[src/rtl/rvga_types.sv]
// Shared types for the RVGA memory-side blocks: membus arbiter state and owner encodings.
package rvga_types;

  typedef enum logic [1:0] {
    IDLE    = 2'd0,
    GRANT_I = 2'd1,
    GRANT_D = 2'd2
  } membus_arb_state_t;

  typedef enum logic {
    OWNER_I = 1'b0,
    OWNER_D = 1'b1
  } membus_owner_t;

  localparam int unsigned wd_width = 16;

endpackage

[src/rtl/membus_rr_pick.sv]
// Two-way round-robin selector: a lone requester wins, a tie goes to the side that did not own last.
module membus_rr_pick (
  input  logic [1:0] req,
  input  logic       last,
  output logic       gnt_valid,
  output logic       gnt
);

  assign gnt_valid = |req;

  // NOTE: every combinational output gets a value on every path, so no latch is inferred.
  always_comb begin
    gnt = req[1];
    if (&req) gnt = ~last;
  end

endmodule

[src/rtl/l1_membus_arbiter.sv]
// Shares one DDR membus between the I-side and D-side l1cache, round-robin, with a response
// watchdog and a sticky protocol-error flag.
module l1_membus_arbiter
  import rvga_types::*;
#(
  parameter int unsigned addr_width     = 32,
  parameter int unsigned line_width     = 256,
  parameter int unsigned timeout_cycles = 1024
) (
  input  logic                  clk,
  input  logic                  rst,

  input  logic                  i_read_i,
  input  logic                  i_write_i,
  input  logic [addr_width-1:0] i_addr_i,
  input  logic [line_width-1:0] i_wdata_i,
  output logic                  i_resp_o,

  input  logic                  d_read_i,
  input  logic                  d_write_i,
  input  logic [addr_width-1:0] d_addr_i,
  input  logic [line_width-1:0] d_wdata_i,
  output logic                  d_resp_o,

  output logic [line_width-1:0] rdata_o,

  output logic                  mem_read_o,
  output logic                  mem_write_o,
  output logic [addr_width-1:0] mem_addr_o,
  output logic [line_width-1:0] mem_wdata_o,
  input  logic [line_width-1:0] mem_rdata_i,
  input  logic                  mem_resp_i,

  output logic                  timeout_o,
  output logic                  proto_err_o
);

  localparam logic [wd_width-1:0] wd_limit = wd_width'(timeout_cycles - 1);
  localparam logic [wd_width-1:0] wd_max   = '1;

  membus_arb_state_t   state;
  membus_owner_t       last_owner;
  logic                op_is_write;
  logic [wd_width-1:0] wd_cnt;
  logic                timeout_q;
  logic                proto_err_q;

  logic i_req, d_req;
  logic pick_valid, pick_gnt;
  logic win_write;
  logic granted, own_d;
  logic both_strobes;

  assign i_req        = i_read_i | i_write_i;
  assign d_req        = d_read_i | d_write_i;
  assign both_strobes = (i_read_i & i_write_i) | (d_read_i & d_write_i);

  membus_rr_pick u_pick (
    .req       ({d_req, i_req}),
    .last      (last_owner),
    .gnt_valid (pick_valid),
    .gnt       (pick_gnt)
  );

  // A simultaneous read+write counts as a write.
  assign win_write = pick_gnt ? d_write_i : i_write_i;

  // NOTE: sequential state uses non-blocking assignments; the async reset clears every register.
  always_ff @(posedge clk or posedge rst) begin
    if (rst) begin
      state       <= IDLE;
      last_owner  <= OWNER_D;
      op_is_write <= 1'b0;
      wd_cnt      <= '0;
      timeout_q   <= 1'b0;
      proto_err_q <= 1'b0;
    end else begin
      if (both_strobes) proto_err_q <= 1'b1;

      case (state)
        IDLE: begin
          if (pick_valid) begin
            state       <= pick_gnt ? GRANT_D : GRANT_I;
            last_owner  <= membus_owner_t'(pick_gnt);
            op_is_write <= win_write;
            wd_cnt      <= '0;
          end
        end
        GRANT_I, GRANT_D: begin
          if (mem_resp_i) begin
            state <= IDLE;
          end else begin
            // The watchdog only flags a stall; the transaction keeps waiting for DDR.
            if (wd_cnt == wd_limit) timeout_q <= 1'b1;
            if (wd_cnt != wd_max)   wd_cnt    <= wd_cnt + 1'b1;
          end
        end
        default: state <= IDLE;
      endcase
    end
  end

  // Outputs decode registered state, so they all drop as soon as rst clears it.
  assign granted = (state == GRANT_I) || (state == GRANT_D);
  assign own_d   = (state == GRANT_D);

  assign mem_read_o  = granted & ~op_is_write;
  assign mem_write_o = granted &  op_is_write;
  assign mem_addr_o  = !granted ? '0 : (own_d ? d_addr_i  : i_addr_i);
  assign mem_wdata_o = !granted ? '0 : (own_d ? d_wdata_i : i_wdata_i);

  assign i_resp_o = (state == GRANT_I) & mem_resp_i;
  assign d_resp_o = (state == GRANT_D) & mem_resp_i;
  assign rdata_o  = granted ? mem_rdata_i : '0;

  assign timeout_o   = timeout_q;
  assign proto_err_o = proto_err_q;

endmodule
[config.mk]
export PLATFORM = ihp-sg13g2
export DESIGN_NAME = l1_membus_arbiter
export DESIGN_NICKNAME = d
export VERILOG_FILES = /design/src/rtl/rvga_types.sv /design/src/rtl/membus_rr_pick.sv /design/src/rtl/l1_membus_arbiter.sv
export SDC_FILE = /design/constraint.sdc
export NUM_CORES = 1
export LEC_CHECK = 0
export ABC_AREA = 1
export BUFFER_PORTS_ARGS = -buffer_cell sg13g2_buf_4
export CAP_MARGIN = 20
export CELL_PAD_IN_SITES_DETAIL_PLACEMENT = 1
export CELL_PAD_IN_SITES_GLOBAL_PLACEMENT = 1
export CORE_AREA = 24 24 446 449
export CTS_CLUSTER_DIAMETER = 200
export DETAILED_ROUTE_END_ITERATION = 6
export DIE_AREA = 0 0 470 473
export GPL_TIMING_DRIVEN = 0
export PLACE_DENSITY = 0.49
export RECOVER_POWER = 25
export SLEW_MARGIN = 30
export SYNTH_ARGS = -nofsm -noshare
export SYNTH_HDL_FRONTEND = slang
export SYNTH_SLANG_ARGS = --single-unit
[constraint.sdc]
create_clock -name clk -period 2.1 [get_ports clk]
set_clock_uncertainty 0.2 [all_clocks]
set_input_delay 0.315 -clock clk [delete_from_list [all_inputs] [get_ports clk]]
set_output_delay 0.315 -clock clk [all_outputs]
set_load 0.03 [all_outputs]
# Yosys cells after proc, flatten, opt, wreduce, memory -nomap -nowiden
# Cells that the tools add are included.
# word_totals
reg_bits,22
latch_bits,0
ramBits,0
mem_bits_ro,0
input_bits,839
out_inout_bits,550
memories,0
# op_classes
addsub,1
n_mul,0
div_mod_pow,0
n_lt_le_gt_ge,0
eq_ne,8
n_shift,0
mux,15
n_bitwise,12
reduce_logical,10
# op_table
operator,n
$mux W256,3
$mux W32,2
$mux W16,3
$pmux W16 S2,1
$add A16 B1 Y16 const B,1
$eq A16 B10 Y1 const B,1
$ne A16 B16 Y1 const B,1
$ne A2 B2 Y1 const B,4
$and A1 B1 Y1,6
$mux W2,3
$reduce_and A2 Y1,3
$pmux W2 S2,1
$reduce_and A4 Y1,1
$reduce_or A2 Y1,2
$not A1 Y1,3
$or A1 B1 Y1,3
$reduce_and A3 Y1,1
$eq A2 B1 Y1 const B,1
$eq A2 B2 Y1 const B,1
$logic_not A2 Y1,1
$mux W1,2
$reduce_bool A2 Y1,1
$logic_or A1 B1 Y1,1

# Depth between registers and ports, before layout
# Gate-level depths: netlist of run 1.
# depth
ltp_word,6
mapped_depth,13

# Modules after synthesis
# Synthesis of run 1 repeated with hierarchy kept, for this count alone.
# unflattened
cells_unflattened,1394
area_unflattened_um2,11712.0
# modules_own_cells
mod,n_inst,cells_each,area_each_um2,seq_area_each_um2
l1_membus_arbiter,1,1391,11677.5,1077.8
membus_rr_pick,1,3,34.5,0.0

# Least setup slack after synthesis of run 1
# Ideal clock, no wire load.
# synth_timing
kind,register -> register
from,reg wd_cnt[0]
to,reg wd_cnt[9]
setup_time_ns,0.118
t_arrival_ns,1.512
required_time_ns,1.782
setup_slack_ns,0.270
path_stages_with_launch,14
n_path_buf,2
period_less_slack_ns,1.830
path_cell_list,dfrbpq_1 -> nand2_2 -> nor3_2 -> nand4_1 -> nor3_2 -> nand3_1 -> nor3_2 -> nand3_1 -> nand2_2 -> buf_8 -> nand2_2 -> buf_8 -> nand2_2 -> nand2_2
# synth_via
elab_chain_len,4
word_cells_on_any_way,7
classes_between,1 x add/sub; 2 x eq/ne; 3 x mux; 1 x reduce/logical
# synth_rtl
item,line,rtl
from (decl),l1_membus_arbiter.sv:44,logic [wd_width-1:0] wd_cnt;
from (signal assigned),l1_membus_arbiter.sv:95,if (wd_cnt != wd_max) wd_cnt <= wd_cnt + 1'b1;
$add A16 B1 Y16,l1_membus_arbiter.sv:95,
$mux W16,l1_membus_arbiter.sv:95,
$mux W16,l1_membus_arbiter.sv:90,if (mem_resp_i) begin
$pmux W16 S2,l1_membus_arbiter.sv:80,case (state)
# Several ways; a longest one is shown, not always the timed one. The select of a mux whose other input is x is not followed.
# A chain may end at the register's enable or synchronous reset.

# Worst setup path after layout of run 1
# layout_timing
from,reg state[0]
to,out mem_addr_o[20]
# layout_via
elab_chain_len,3
word_cells_on_any_way,5
classes_between,2 x eq/ne; 2 x mux; 1 x reduce/logical
# layout_rtl
item,line,rtl
from (decl),l1_membus_arbiter.sv:41,membus_arb_state_t state;
from (signal assigned),l1_membus_arbiter.sv:83,state <= pick_gnt ? GRANT_D : GRANT_I;
$eq A2 B2 Y1 or $eq A2 B1 Y1 (tied branches),"l1_membus_arbiter.sv:104, l1_membus_arbiter.sv:105",
$mux W32 or $logic_or A1 B1 Y1 (tied branches),"l1_membus_arbiter.sv:109, l1_membus_arbiter.sv:104",
$mux W32 (*),l1_membus_arbiter.sv:109,assign mem_addr_o = !granted ? '0 : (own_d ? d_addr_i : i_addr_i);
to (decl),l1_membus_arbiter.sv:29,"output logic [addr_width-1:0] mem_addr_o,"
# Every way passes the cells marked *; elsewhere a longest branch is shown, timed or not.

==> results of run 1 <==
## cell usage after synthesis
cell	n
buf_2	1
nand2_1	311
nand3_1	18
nand2_2	23
nor2b_1	257
nor3_2	3
buf_1	97
nor3_1	14
dfrbpq_1	22
nor4_1	2
buf_8	2
nand4_1	2
a22oi_1	1
and2_1	2
o21ai_1	295
inv_1	307
a21oi_1	2
nor2_1	26
nand2b_1	1
## cells by family (layout without fill, tap and decap cells)
logic type,count (synthesis),count (layout),share of synthesized area (%)
AO/OA/AOI/OAI,298,298,23.2
AND/OR/NAND/NOR,659,659,46.7
other,0,1,0
buffers and inverters,407,1913,20.9
flip-flops,22,22,9.25
## where the power goes
group          internal [mW]  switching, mW
registers              0.650         0.0357
clock network          0.349          0.141
logic                   6.52           11.6
total                   7.52           11.7
## worst max-delay path by stage
stage	end	depth (start not counted)	start	slack, ns
final	mem_addr_o[20]	7	state[0]	0.03
after global routing	mem_wdata_o[159]	11	state[0]	-0.02
after CTS	mem_wdata_o[79]	10	state[0]	0.0005
after detailed placement	mem_wdata_o[46]	11	state[0]	-0.91
after global placement	mem_wdata_o[46]	8	state[0]	-0.62
after floorplan	wd_cnt[9]	13	wd_cnt[0]	0.27
## timing repair
action | in CTS | in global routing
setup endpoints to repair | 506 | 329
setup buffers | 6 | 3
gates resized for setup | 175 | 80
pin swaps | 17 | 29
## per-layer routing
metal	GRT usage (%)	vias up
Metal1	-	7155
Metal2	27.7	7619
Metal3	18.7	226
Metal4	0.308	16
Metal5	0.124	-
## critical path: stages (launching register included)
cell      delay, ns
dfrbpq_1       0.18
inv_2          0.04
nand2_2        0.06
buf_8          0.10
buf_2          0.14
buf_8          0.13
o21ai_1        0.46
buf_4          0.29
## state kept, by name, indices dropped and copies added (netlist names)
register     flops
last_owner       1
timeout_o        1
wd_cnt          16
state            2
proto_err_o      1
op_is_write      1
## cell type report
type                    instances  area [µm²]  area share, %
repair buffers               1499       21500           63.7
multi-input cells             957        8190           24.3
inverters                     307        1670           4.95
flip-flops and latches         22        1080           3.20
plain buffers                 100        1060           3.13
clock buffers                   5         227          0.672
clock inverters                 2        10.9         0.0322
diodes                          1        5.44         0.0161
==> results.sh, run 1 <==
export IMPL_grt_pass1_wl_mm=245
export IMPL_r2r_cells=14
export IMPL_synth_nets=2225
export IMPL_fmax_mhz=483
export IMPL_min_to="timeout_o"
export IMPL_htree_levels=2
export IMPL_post_synth_num_cell_types=19
export IMPL_netlist_area_leader_share_pct=23.0
export IMPL_cp_arrival_ns=1.56
export IMPL_clk_pin_slew_worst_paths_ns=0.02
export IMPL_wl_metal4_mm=3.10
export IMPL_final_area_mm2=0.0338
export IMPL_synth_top_area_cell="o21ai_1"
export IMPL_rsz0062_at_grt="yes"
export IMPL_powerDensity_mw_per_mm2=571
export IMPL_holdPathStages=1
export IMPL_core_area_mm2=0.177
export IMPL_clock_sinks=22
export IMPL_placed_area_mm2=0.0325
export IMPL_hold_path_class="reg -> reg"
export IMPL_wirelength_mm=206
export IMPL_hp_start="timeout_o"
export IMPL_place_gp_congestion=0.684
export IMPL_numPortBuffers=1388
export IMPL_drt_metal2_wl_mm=109
export IMPL_yosysWarnings=1
export IMPL_die_h_um=473
export IMPL_placedCellCount=2876
export IMPL_synth_area_per_cell_um2=8.41
export IMPL_finalNetCount=3731
export IMPL_holdBufCountCts=0
export IMPL_reg2reg_from="wd_cnt[1]"
export IMPL_max_vdd_ir_drop_mv=13.8
export IMPL_clk_latency_ns=0.14
export IMPL_p_leak_nw=9050
export IMPL_post_drt_wl_per_cell_um=71.1
export IMPL_dr_total_vias=15000
export IMPL_finalCritPeriodShare_pct=98.6
export IMPL_wl_metal3_mm=92.7
export IMPL_critPathMaxFanout=8
export IMPL_drive_above_1_share_pct=52.4
export IMPL_finalCriticalPeriod_ns=2.07
export IMPL_regToRegSetupSlack_ns=0.18
export IMPL_outcome="finished, final reports clean"
export IMPL_synth_cell_area_mm2=0.0117
export IMPL_worst_setup_path_start_kind="flip-flop"
export IMPL_setup_viol=0
export IMPL_die_x_um=470
export IMPL_cts_buffers=5
export IMPL_pre_cts_ws_ns=-0.907
export IMPL_final_common_cell="buf_4"
export IMPL_cp_required_ns=1.58
export IMPL_hold_slack_ns=0.0873
export IMPL_grt_pass1_vias=16500
export IMPL_grt_start_max_net_pins=9
export IMPL_drt_first_pass_iters=4
export IMPL_setup_ws_ns=0.0293
export IMPL_rr_endpoint="wd_cnt[5]"
export IMPL_drtIter0Drc=939
export IMPL_routed_top_layer="Metal5"
export IMPL_io_pins=1389
export IMPL_drv_fanout=0
export IMPL_total_power_mw=19.3
export IMPL_via_per_inst=5.19
export IMPL_finish_utilization_pct=19.1
export IMPL_dieArea_mm2=0.222
export IMPL_rows=111
export IMPL_ys_seq_area_share_pct=9.25
export IMPL_nWellTaps=0
export IMPL_slew_viol_final=0
export IMPL_critPathKind="reg -> out"
export IMPL_maxSlewHeadroom_pct=77.4
export IMPL_drc_errors=0
export IMPL_end_kind="primary output"
export IMPL_dp_hpwl_mm=197
export IMPL_cts_root_buffer="buf_16"
export IMPL_finalSetupTns_ns=0
export IMPL_synthToLayoutAreaGrowth_pct=190
export IMPL_maxCapViolCount=0
export IMPL_ys_seq_elements=22
export IMPL_fillCellCount=13800
export IMPL_track_usage_pct=11.5
export IMPL_syn_inst=1386
export IMPL_instances_no_fill=2893
export IMPL_yosys_top_cells_area="o21ai_1 23%, nor2b_1 20%, nand2_1 19%"
export IMPL_finalHoldViolCount=0
export IMPL_antenna_found_initial=8
export IMPL_cts_buffer_depth=2
export IMPL_ant_nets=0
export IMPL_worst_slew_pin_slew_ns=0.566
export IMPL_start_util_pct=6.58
export IMPL_cts_tree="built"
export IMPL_layout_common_cells="1380 x buf_4, 308 x inv_1, 305 x nand2_1"
export IMPL_overflow=0
No activity file was read; power rests on OpenSTA's default activity.
==> inputs of run 2 (changes only) <==
--- a/config.mk
+++ b/config.mk
@@ -15,7 +15,7 @@
 export DETAILED_ROUTE_END_ITERATION = 6
 export DIE_AREA = 0 0 470 473
 export GPL_TIMING_DRIVEN = 0
-export PLACE_DENSITY = 0.49
+export PLACE_DENSITY = 0.44
 export RECOVER_POWER = 25
 export SLEW_MARGIN = 30
 export SYNTH_ARGS = -nofsm -noshare
==> run 2 against run 1 <==
Net effect: the run now ends with fanout limit unresolved; count of clock-buffer cells in the layout unchanged; utilization increased by 0.22 points; sequential power decreased by 1%; highest routed layer unchanged; critical path type unchanged.
==> results.sh, run 2 (same netlist as run 1, synthesis figures left out) <==
export IMPL_outcome="finished, violations left"
export IMPL_violations="fanout limit"
export IMPL_drc_errors=0
export IMPL_critPathMaxFanout=8
export IMPL_dr_total_vias=14900
export IMPL_numPortBuffers=1388
export IMPL_hold_path_class="reg -> reg"
export IMPL_worst_slew_pin_slew_ns=0.461
export IMPL_cts_buffer_depth=2
export IMPL_fmax_mhz=497
export IMPL_htree_levels=2
export IMPL_setup_viol=0
export IMPL_regMostFlops="wd_cnt"
export IMPL_nWellTaps=0
export IMPL_reg_largest_list="wd_cnt: 16 flops, state: 2 flops"
export IMPL_synthToLayoutAreaGrowth_pct=193
export IMPL_drtIter0Drc=893
export IMPL_drive_above_1_share_pct=54.1
export IMPL_post_drt_wl_per_cell_um=71.0
export IMPL_largest_register_ffs=16
export IMPL_overflow=0
export IMPL_finalCriticalPeriod_ns=2.01
export IMPL_rows=111
export IMPL_fillCellCount=13800
export IMPL_final_common_cell="buf_4"
export IMPL_hp_start="timeout_o"
export IMPL_multi_input_area_mm2=0.00822
export IMPL_antenna_found_initial=10
export IMPL_clk_pin_slew_worst_paths_ns=0.02
export IMPL_cts_root_buffer="buf_16"
export IMPL_start_util_pct=6.58
export IMPL_finalNetCount=3733
export IMPL_finish_utilization_pct=19.3
export IMPL_p_clk_share_pct=2.6
export IMPL_io_pins=1389
export IMPL_maxCapViolCount=0
export IMPL_clock_sinks=22
export IMPL_pwr_share_comb_pct=94.0
export IMPL_hold_slack_ns=0.0840
export IMPL_wirelength_mm=206
export IMPL_drv_fanout=1
export IMPL_cts_buffers=5
export IMPL_switching_share_pct=60.4
export IMPL_max_vdd_ir_drop_mv=22.5
export IMPL_grt_pass1_vias=16200
export IMPL_maxSlewHeadroom_pct=81.6
export IMPL_seq_area_mm2=0.00108
export IMPL_r2r_cells=14
export IMPL_reg2reg_from="wd_cnt[1]"
export IMPL_grt_start_max_net_pins=9
export IMPL_dp_hpwl_mm=197
export IMPL_layout_common_cells="1414 x buf_4, 308 x inv_1, 296 x nand2_1"
export IMPL_track_usage_pct=11.5
export IMPL_die_h_um=473
export IMPL_finalHoldViolCount=0
export IMPL_switchingPower_mw=11.8
export IMPL_rsz0062_at_grt="yes"
export IMPL_cp_required_ns=1.58
export IMPL_worst_setup_path_start_kind="flip-flop"
export IMPL_via_per_inst=5.15
export IMPL_clk_latency_ns=0.14
export IMPL_ant_nets=0
export IMPL_place_gp_congestion=0.688
export IMPL_critPathLaunch="state[0]"
export IMPL_die_x_um=470
export IMPL_powerDensity_mw_per_mm2=573
export IMPL_finalCritPeriodShare_pct=95.9
export IMPL_critPathKind="reg -> out"
export IMPL_dieArea_mm2=0.222
export IMPL_p_int_mw=7.75
export IMPL_total_power_mw=19.6
export IMPL_cp_arrival_ns=1.50
export IMPL_drt_first_pass_iters=4
export IMPL_cts_tree="built"
export IMPL_placedCellCount=2876
export IMPL_slew_viol_final=0
export IMPL_power_share_sequential_pct=3.4
export IMPL_end_kind="primary output"
export IMPL_instances_no_fill=2899
export IMPL_grt_pass1_wl_mm=244
export IMPL_core_area_mm2=0.177
export IMPL_holdPathStages=1
export IMPL_p_leak_nw=9040
[run 2: cell types whose count changed in the layout (fill, tap and decap cells not counted), sizes merged]
| cell | delta |
|---|---|
| antennanp | +4 |
| buf | +2 |
[run 2: through the flow]
stage	TNS (ns)	area, µm²	setup WS, ns
floorplan	0	11700	0.270
global placement	-56.68	31800	-0.519
detailed placement	-172.12	32500	-1.00
CTS	0	33600	0.000683
global route	-0.124	34200	-0.0295
finish	0	34200	0.0862
[run 2: per-layer routing]
metal   GRT usage, %  vias to the layer above  routed length (µm)
Metal1             -                     7164                   -
Metal2          28.7                     7533              113000
Metal3          18.2                      224               90100
Metal4         0.108                        2                2310
Metal5             0                        -                  14
[run 2: critical path: stages, from the launching register on]
cell and delay (ns):
dfrbpq_1 0.18, inv_2 0.04, nor2_2 0.08, buf_1 0.09, nor2_2 0.06, buf_8 0.09
buf_4 0.11, buf_2 0.10, buf_1 0.10, buf_1 0.16, nor2b_1 0.16, buf_4 0.17
[run 2: path summary, 6_finish.rpt]
path,to,slack [ns]
min in group asynchronous,wd_cnt[6],0.50
hold reg to reg,timeout_o,0.08
hold / removal,timeout_o,0.08
setup / recovery,rdata_o[85],0.09
max in group asynchronous,wd_cnt[2],0.89
setup reg to reg,wd_cnt[4],0.16
[run 2: layout make-up]
| cell class | instances | area share, % |
|---|---|---|
| diodes | 5 | 0.0797 |
| clock buffers | 5 | 0.664 |
| clock inverters | 2 | 0.0319 |
| plain buffers | 99 | 3.17 |
| multi-input cells | 957 | 24.1 |
| repair buffers | 1502 | 63.9 |
| flip-flops and latches | 22 | 3.17 |
| inverters | 307 | 4.90 |
[run 2: repair_timing]
action / CTS / global route
setup buffers: 6 / 6
endpoints found under the setup margin: 512 / 282
pin swaps: 22 / 29
hold buffers: 0 / 0
resized for setup: 183 / 92
[run 2: power by group through the flow]
stage	Clock [mW]	Combinational [mW]	Sequential, mW
global placement	0	16.9	0.671
global route	0.522	19.5	0.679
detailed placement	0	17.5	0.674
CTS	0.506	18.2	0.673
finish	0.503	18.4	0.675
floorplan	0	6.66	0.668
==> inputs of run 3 (changes only) <==
--- a/config.mk
+++ b/config.mk
@@ -10,14 +10,16 @@
 export CAP_MARGIN = 20
 export CELL_PAD_IN_SITES_DETAIL_PLACEMENT = 1
 export CELL_PAD_IN_SITES_GLOBAL_PLACEMENT = 1
-export CORE_AREA = 24 24 446 449
+export CORE_AREA = 18 18 454 457
 export CTS_CLUSTER_DIAMETER = 200
 export DETAILED_ROUTE_END_ITERATION = 6
-export DIE_AREA = 0 0 470 473
+export DIE_AREA = 0 0 472 475
 export GPL_TIMING_DRIVEN = 0
-export PLACE_DENSITY = 0.44
+export PLACE_DENSITY = 0.42
 export RECOVER_POWER = 25
+export SETUP_SLACK_MARGIN = 0.1
 export SLEW_MARGIN = 30
 export SYNTH_ARGS = -nofsm -noshare
 export SYNTH_HDL_FRONTEND = slang
+export SYNTH_HIERARCHICAL = 1
 export SYNTH_SLANG_ARGS = --single-unit
==> run 3 against run 2 <==
Net effect: the flow now finishes without violations; critical path type is now reg -> reg; via count is 1.7% higher; largest power group unchanged; worst hold slack hardly changed; critical endpoint is now wd_cnt[6]; register-to-register slack worse by 0.12 ns; non-clock buffer count is 73 higher; maximum frequency is 2.4% lower; sequential power is 1% lower; clock power hardly changed; wire length is 2.8% lower; power is 6.6% higher.
==> results.sh, run 3 <==
export IMPL_end_kind="flip-flop"
export IMPL_cts_buffer_depth=2
export IMPL_clock_sinks=22
export IMPL_die_h_um=475
export IMPL_drtIter0Drc=1043
export IMPL_hold_path_class="reg -> reg"
export IMPL_instances_no_fill=2975
export IMPL_track_usage_pct=11.0
export IMPL_nWellTaps=0
export IMPL_synth_top_area_cell="o21ai_1"
export IMPL_cp_cell_sequence="nand2_2, nor3_1, buf_1, buf_1, buf_1, buf_1, buf_1, buf_1, buf_1, buf_1, buf_1, buf_1, buf_2, nand2_1, inv_2, nand2_1, inv_1, nor2_1, nor3_1, nand2_1, nand2_1"
export IMPL_yosysWarnings=4
export IMPL_synthToLayoutAreaGrowth_pct=218
export IMPL_p_leak_nw=9690
export IMPL_slew_viol_final=0
export IMPL_overflow=0
export IMPL_critPathLaunch="wd_cnt[1]"
export IMPL_ys_seq_area_share_pct=9.20
export IMPL_drt_first_pass_iters=5
export IMPL_die_x_um=472
export IMPL_clk_pin_slew_worst_paths_ns=0.02
export IMPL_grt_start_max_net_pins=9
export IMPL_syn_inst=1394
export IMPL_post_synth_num_cell_types=20
export IMPL_netlist_area_leader_share_pct=22.9
export IMPL_grt_pass1_vias=16500
export IMPL_wirelength_mm=200
export IMPL_maxCapViolCount=0
export IMPL_yosysMostFrequentCell="inv_1"
export IMPL_max_vdd_ir_drop_mv=17.8
export IMPL_start_util_pct=6.19
export IMPL_finalCritPeriodShare_pct=98.3
export IMPL_total_power_mw=20.9
export IMPL_synth_commonest_cells="312 x inv_1, 310 x nand2_1, 295 x o21ai_1"
export IMPL_place_gp_congestion=0.727
export IMPL_drc_errors=0
export IMPL_critPathCapture="wd_cnt[6]"
export IMPL_crit_top_cell="buf_1"
export IMPL_reg_largest_list="wd_cnt: 16 flops, state: 2 flops"
export IMPL_critPathMaxFanout=3
export IMPL_worst_slew_pin_slew_ns=0.333
export IMPL_regToRegSetupSlack_ns=0.04
export IMPL_yosys_top_cells_area="o21ai_1 23%, nor2b_1 20%, nand2_1 19%"
export IMPL_powerDensity_mw_per_mm2=560
export IMPL_cts_root_buffer="buf_16"
export IMPL_cts_tree="built"
export IMPL_finalNetCount=3814
export IMPL_setup_viol=0
export IMPL_crit_slowest_cell="dfrbpq_1"
export IMPL_finalHoldViolCount=0
export IMPL_grt_pass1_wl_mm=236
export IMPL_cts_buffers=5
export IMPL_layout_common_cells="1343 x buf_4, 311 x inv_1, 300 x nand2_1"
export IMPL_numPortBuffers=1388
export IMPL_htree_levels=2
export IMPL_cp_arrival_ns=1.88
export IMPL_final_common_cell="buf_4"
export IMPL_dp_hpwl_mm=190
export IMPL_finalCriticalPeriod_ns=2.06
export IMPL_ys_flop_type="dfrbpq_1"
export IMPL_rr_endpoint="wd_cnt[6]"
export IMPL_rsz0062_at_grt="yes"
export IMPL_reg2reg_from="wd_cnt[1]"
export IMPL_cpPeakStageDelay_ns=0.20
export IMPL_worst_setup_path_start_kind="flip-flop"
export IMPL_via_per_inst=5.10
export IMPL_synth_area_per_cell_um2=8.40
export IMPL_core_area_mm2=0.189
export IMPL_synth_cell_area_mm2=0.0117
export IMPL_finalSetupTns_ns=0
export IMPL_dieArea_mm2=0.224
export IMPL_largest_register_ffs=16
export IMPL_fmax_mhz=485
export IMPL_diodes=0
export IMPL_placedCellCount=2884
export IMPL_ys_seq_elements=22
export IMPL_dr_total_vias=15200
export IMPL_maxSlewHeadroom_pct=86.7
export IMPL_drv_fanout=0
export IMPL_antenna_found_initial=5
export IMPL_rows=115
export IMPL_outcome="finished, final reports clean"
export IMPL_critPathKind="reg -> reg"
export IMPL_cp_required_ns=1.92
export IMPL_drive_above_1_share_pct=57.2
export IMPL_clk_latency_ns=0.14
export IMPL_ant_nets=0
export IMPL_holdBufCountCts=0
export IMPL_r2r_cells=21
export IMPL_regMostFlops="wd_cnt"
export IMPL_io_pins=1389
export IMPL_post_drt_wl_per_cell_um=67.3
export IMPL_synth_nets=2233
[run 3: worst min path at each step]
stage | from | end | slack [ns] | depth (start not counted)
6_report | timeout_o | timeout_o | 0.08 | 1
5_1_grt | timeout_o | timeout_o | 0.09 | 1
4_1_cts | timeout_o | timeout_o | 0.09 | 1
3_5_place_dp | timeout_o | timeout_o | 0.08 | 1
3_3_place_gp | timeout_o | timeout_o | 0.08 | 1
2_1_floorplan | wd_cnt[2] | wd_cnt[2] | 0.09 | 2
[run 3: power breakdown]
group / switching [mW] / internal (mW)
Clock: 0.142 / 0.349
Sequential: 0.0215 / 0.643
Combinational: 11.5 / 8.23
Total: 11.6 / 9.23
[run 3: logic make-up (layout without fill, tap and decap cells)]
logic type / count (synthesis) / in the layout / synth area share [%]
simple gates: 661 / 661 / 46.6
buf+inv: 413 / 1994 / 21.1
compound gates: 298 / 298 / 23.1
flops: 22 / 22 / 9.20
[run 3: worst max-delay path, delay by kind of cell (launching register included)]
family,cells,cell delay [ns]
and+or+nand+nor,8,0.58
buffers and inverters,13,0.92
DFF,1,0.20
[run 3: metrics by stage]
step / setup WS, ns / area (µm²) / hold slack, ns / util [%]
3_3_place_gp: -0.743 / 31900 / 0.0782 / 16.8
3_5_place_dp: -1.08 / 32600 / 0.0804 / 17.2
4_1_cts: -0.00292 / 34800 / 0.0893 / 18.4
2_1_floorplan: 0.276 / 11700 / 0.0853 / -
6_report: 0.0367 / 37300 / 0.0835 / 19.7
5_1_grt: -0.107 / 37300 / 0.0868 / 19.7
[run 3: final cells by class]
type	instances	area, µm²
buffer	100	1630
clock buffer	5	227
clock inverter	2	10.9
fill	14600	152000
inverter	313	1720
multi-input combinational	959	8510
sequential	22	1080
timing repair buffer	1574	24100
[run 3: layer usage]
layer	global-route usage (%)	up-vias	routed length [µm]	share of wire [%]
Metal1	-	7336	-	-
Metal2	25.9	7529	105000	52
Metal3	17.7	303	88400	44
Metal4	1.10	16	6740	3.4
Metal5	0	-	183	0.091
[run 3: timing repair]
| action | CTS | global route |
|---|---|---|
| setup buffers | 21 | 63 |
| pin swaps | 40 | 70 |
| resized for setup | 322 | 279 |
| setup endpoints to repair | 558 | 369 |
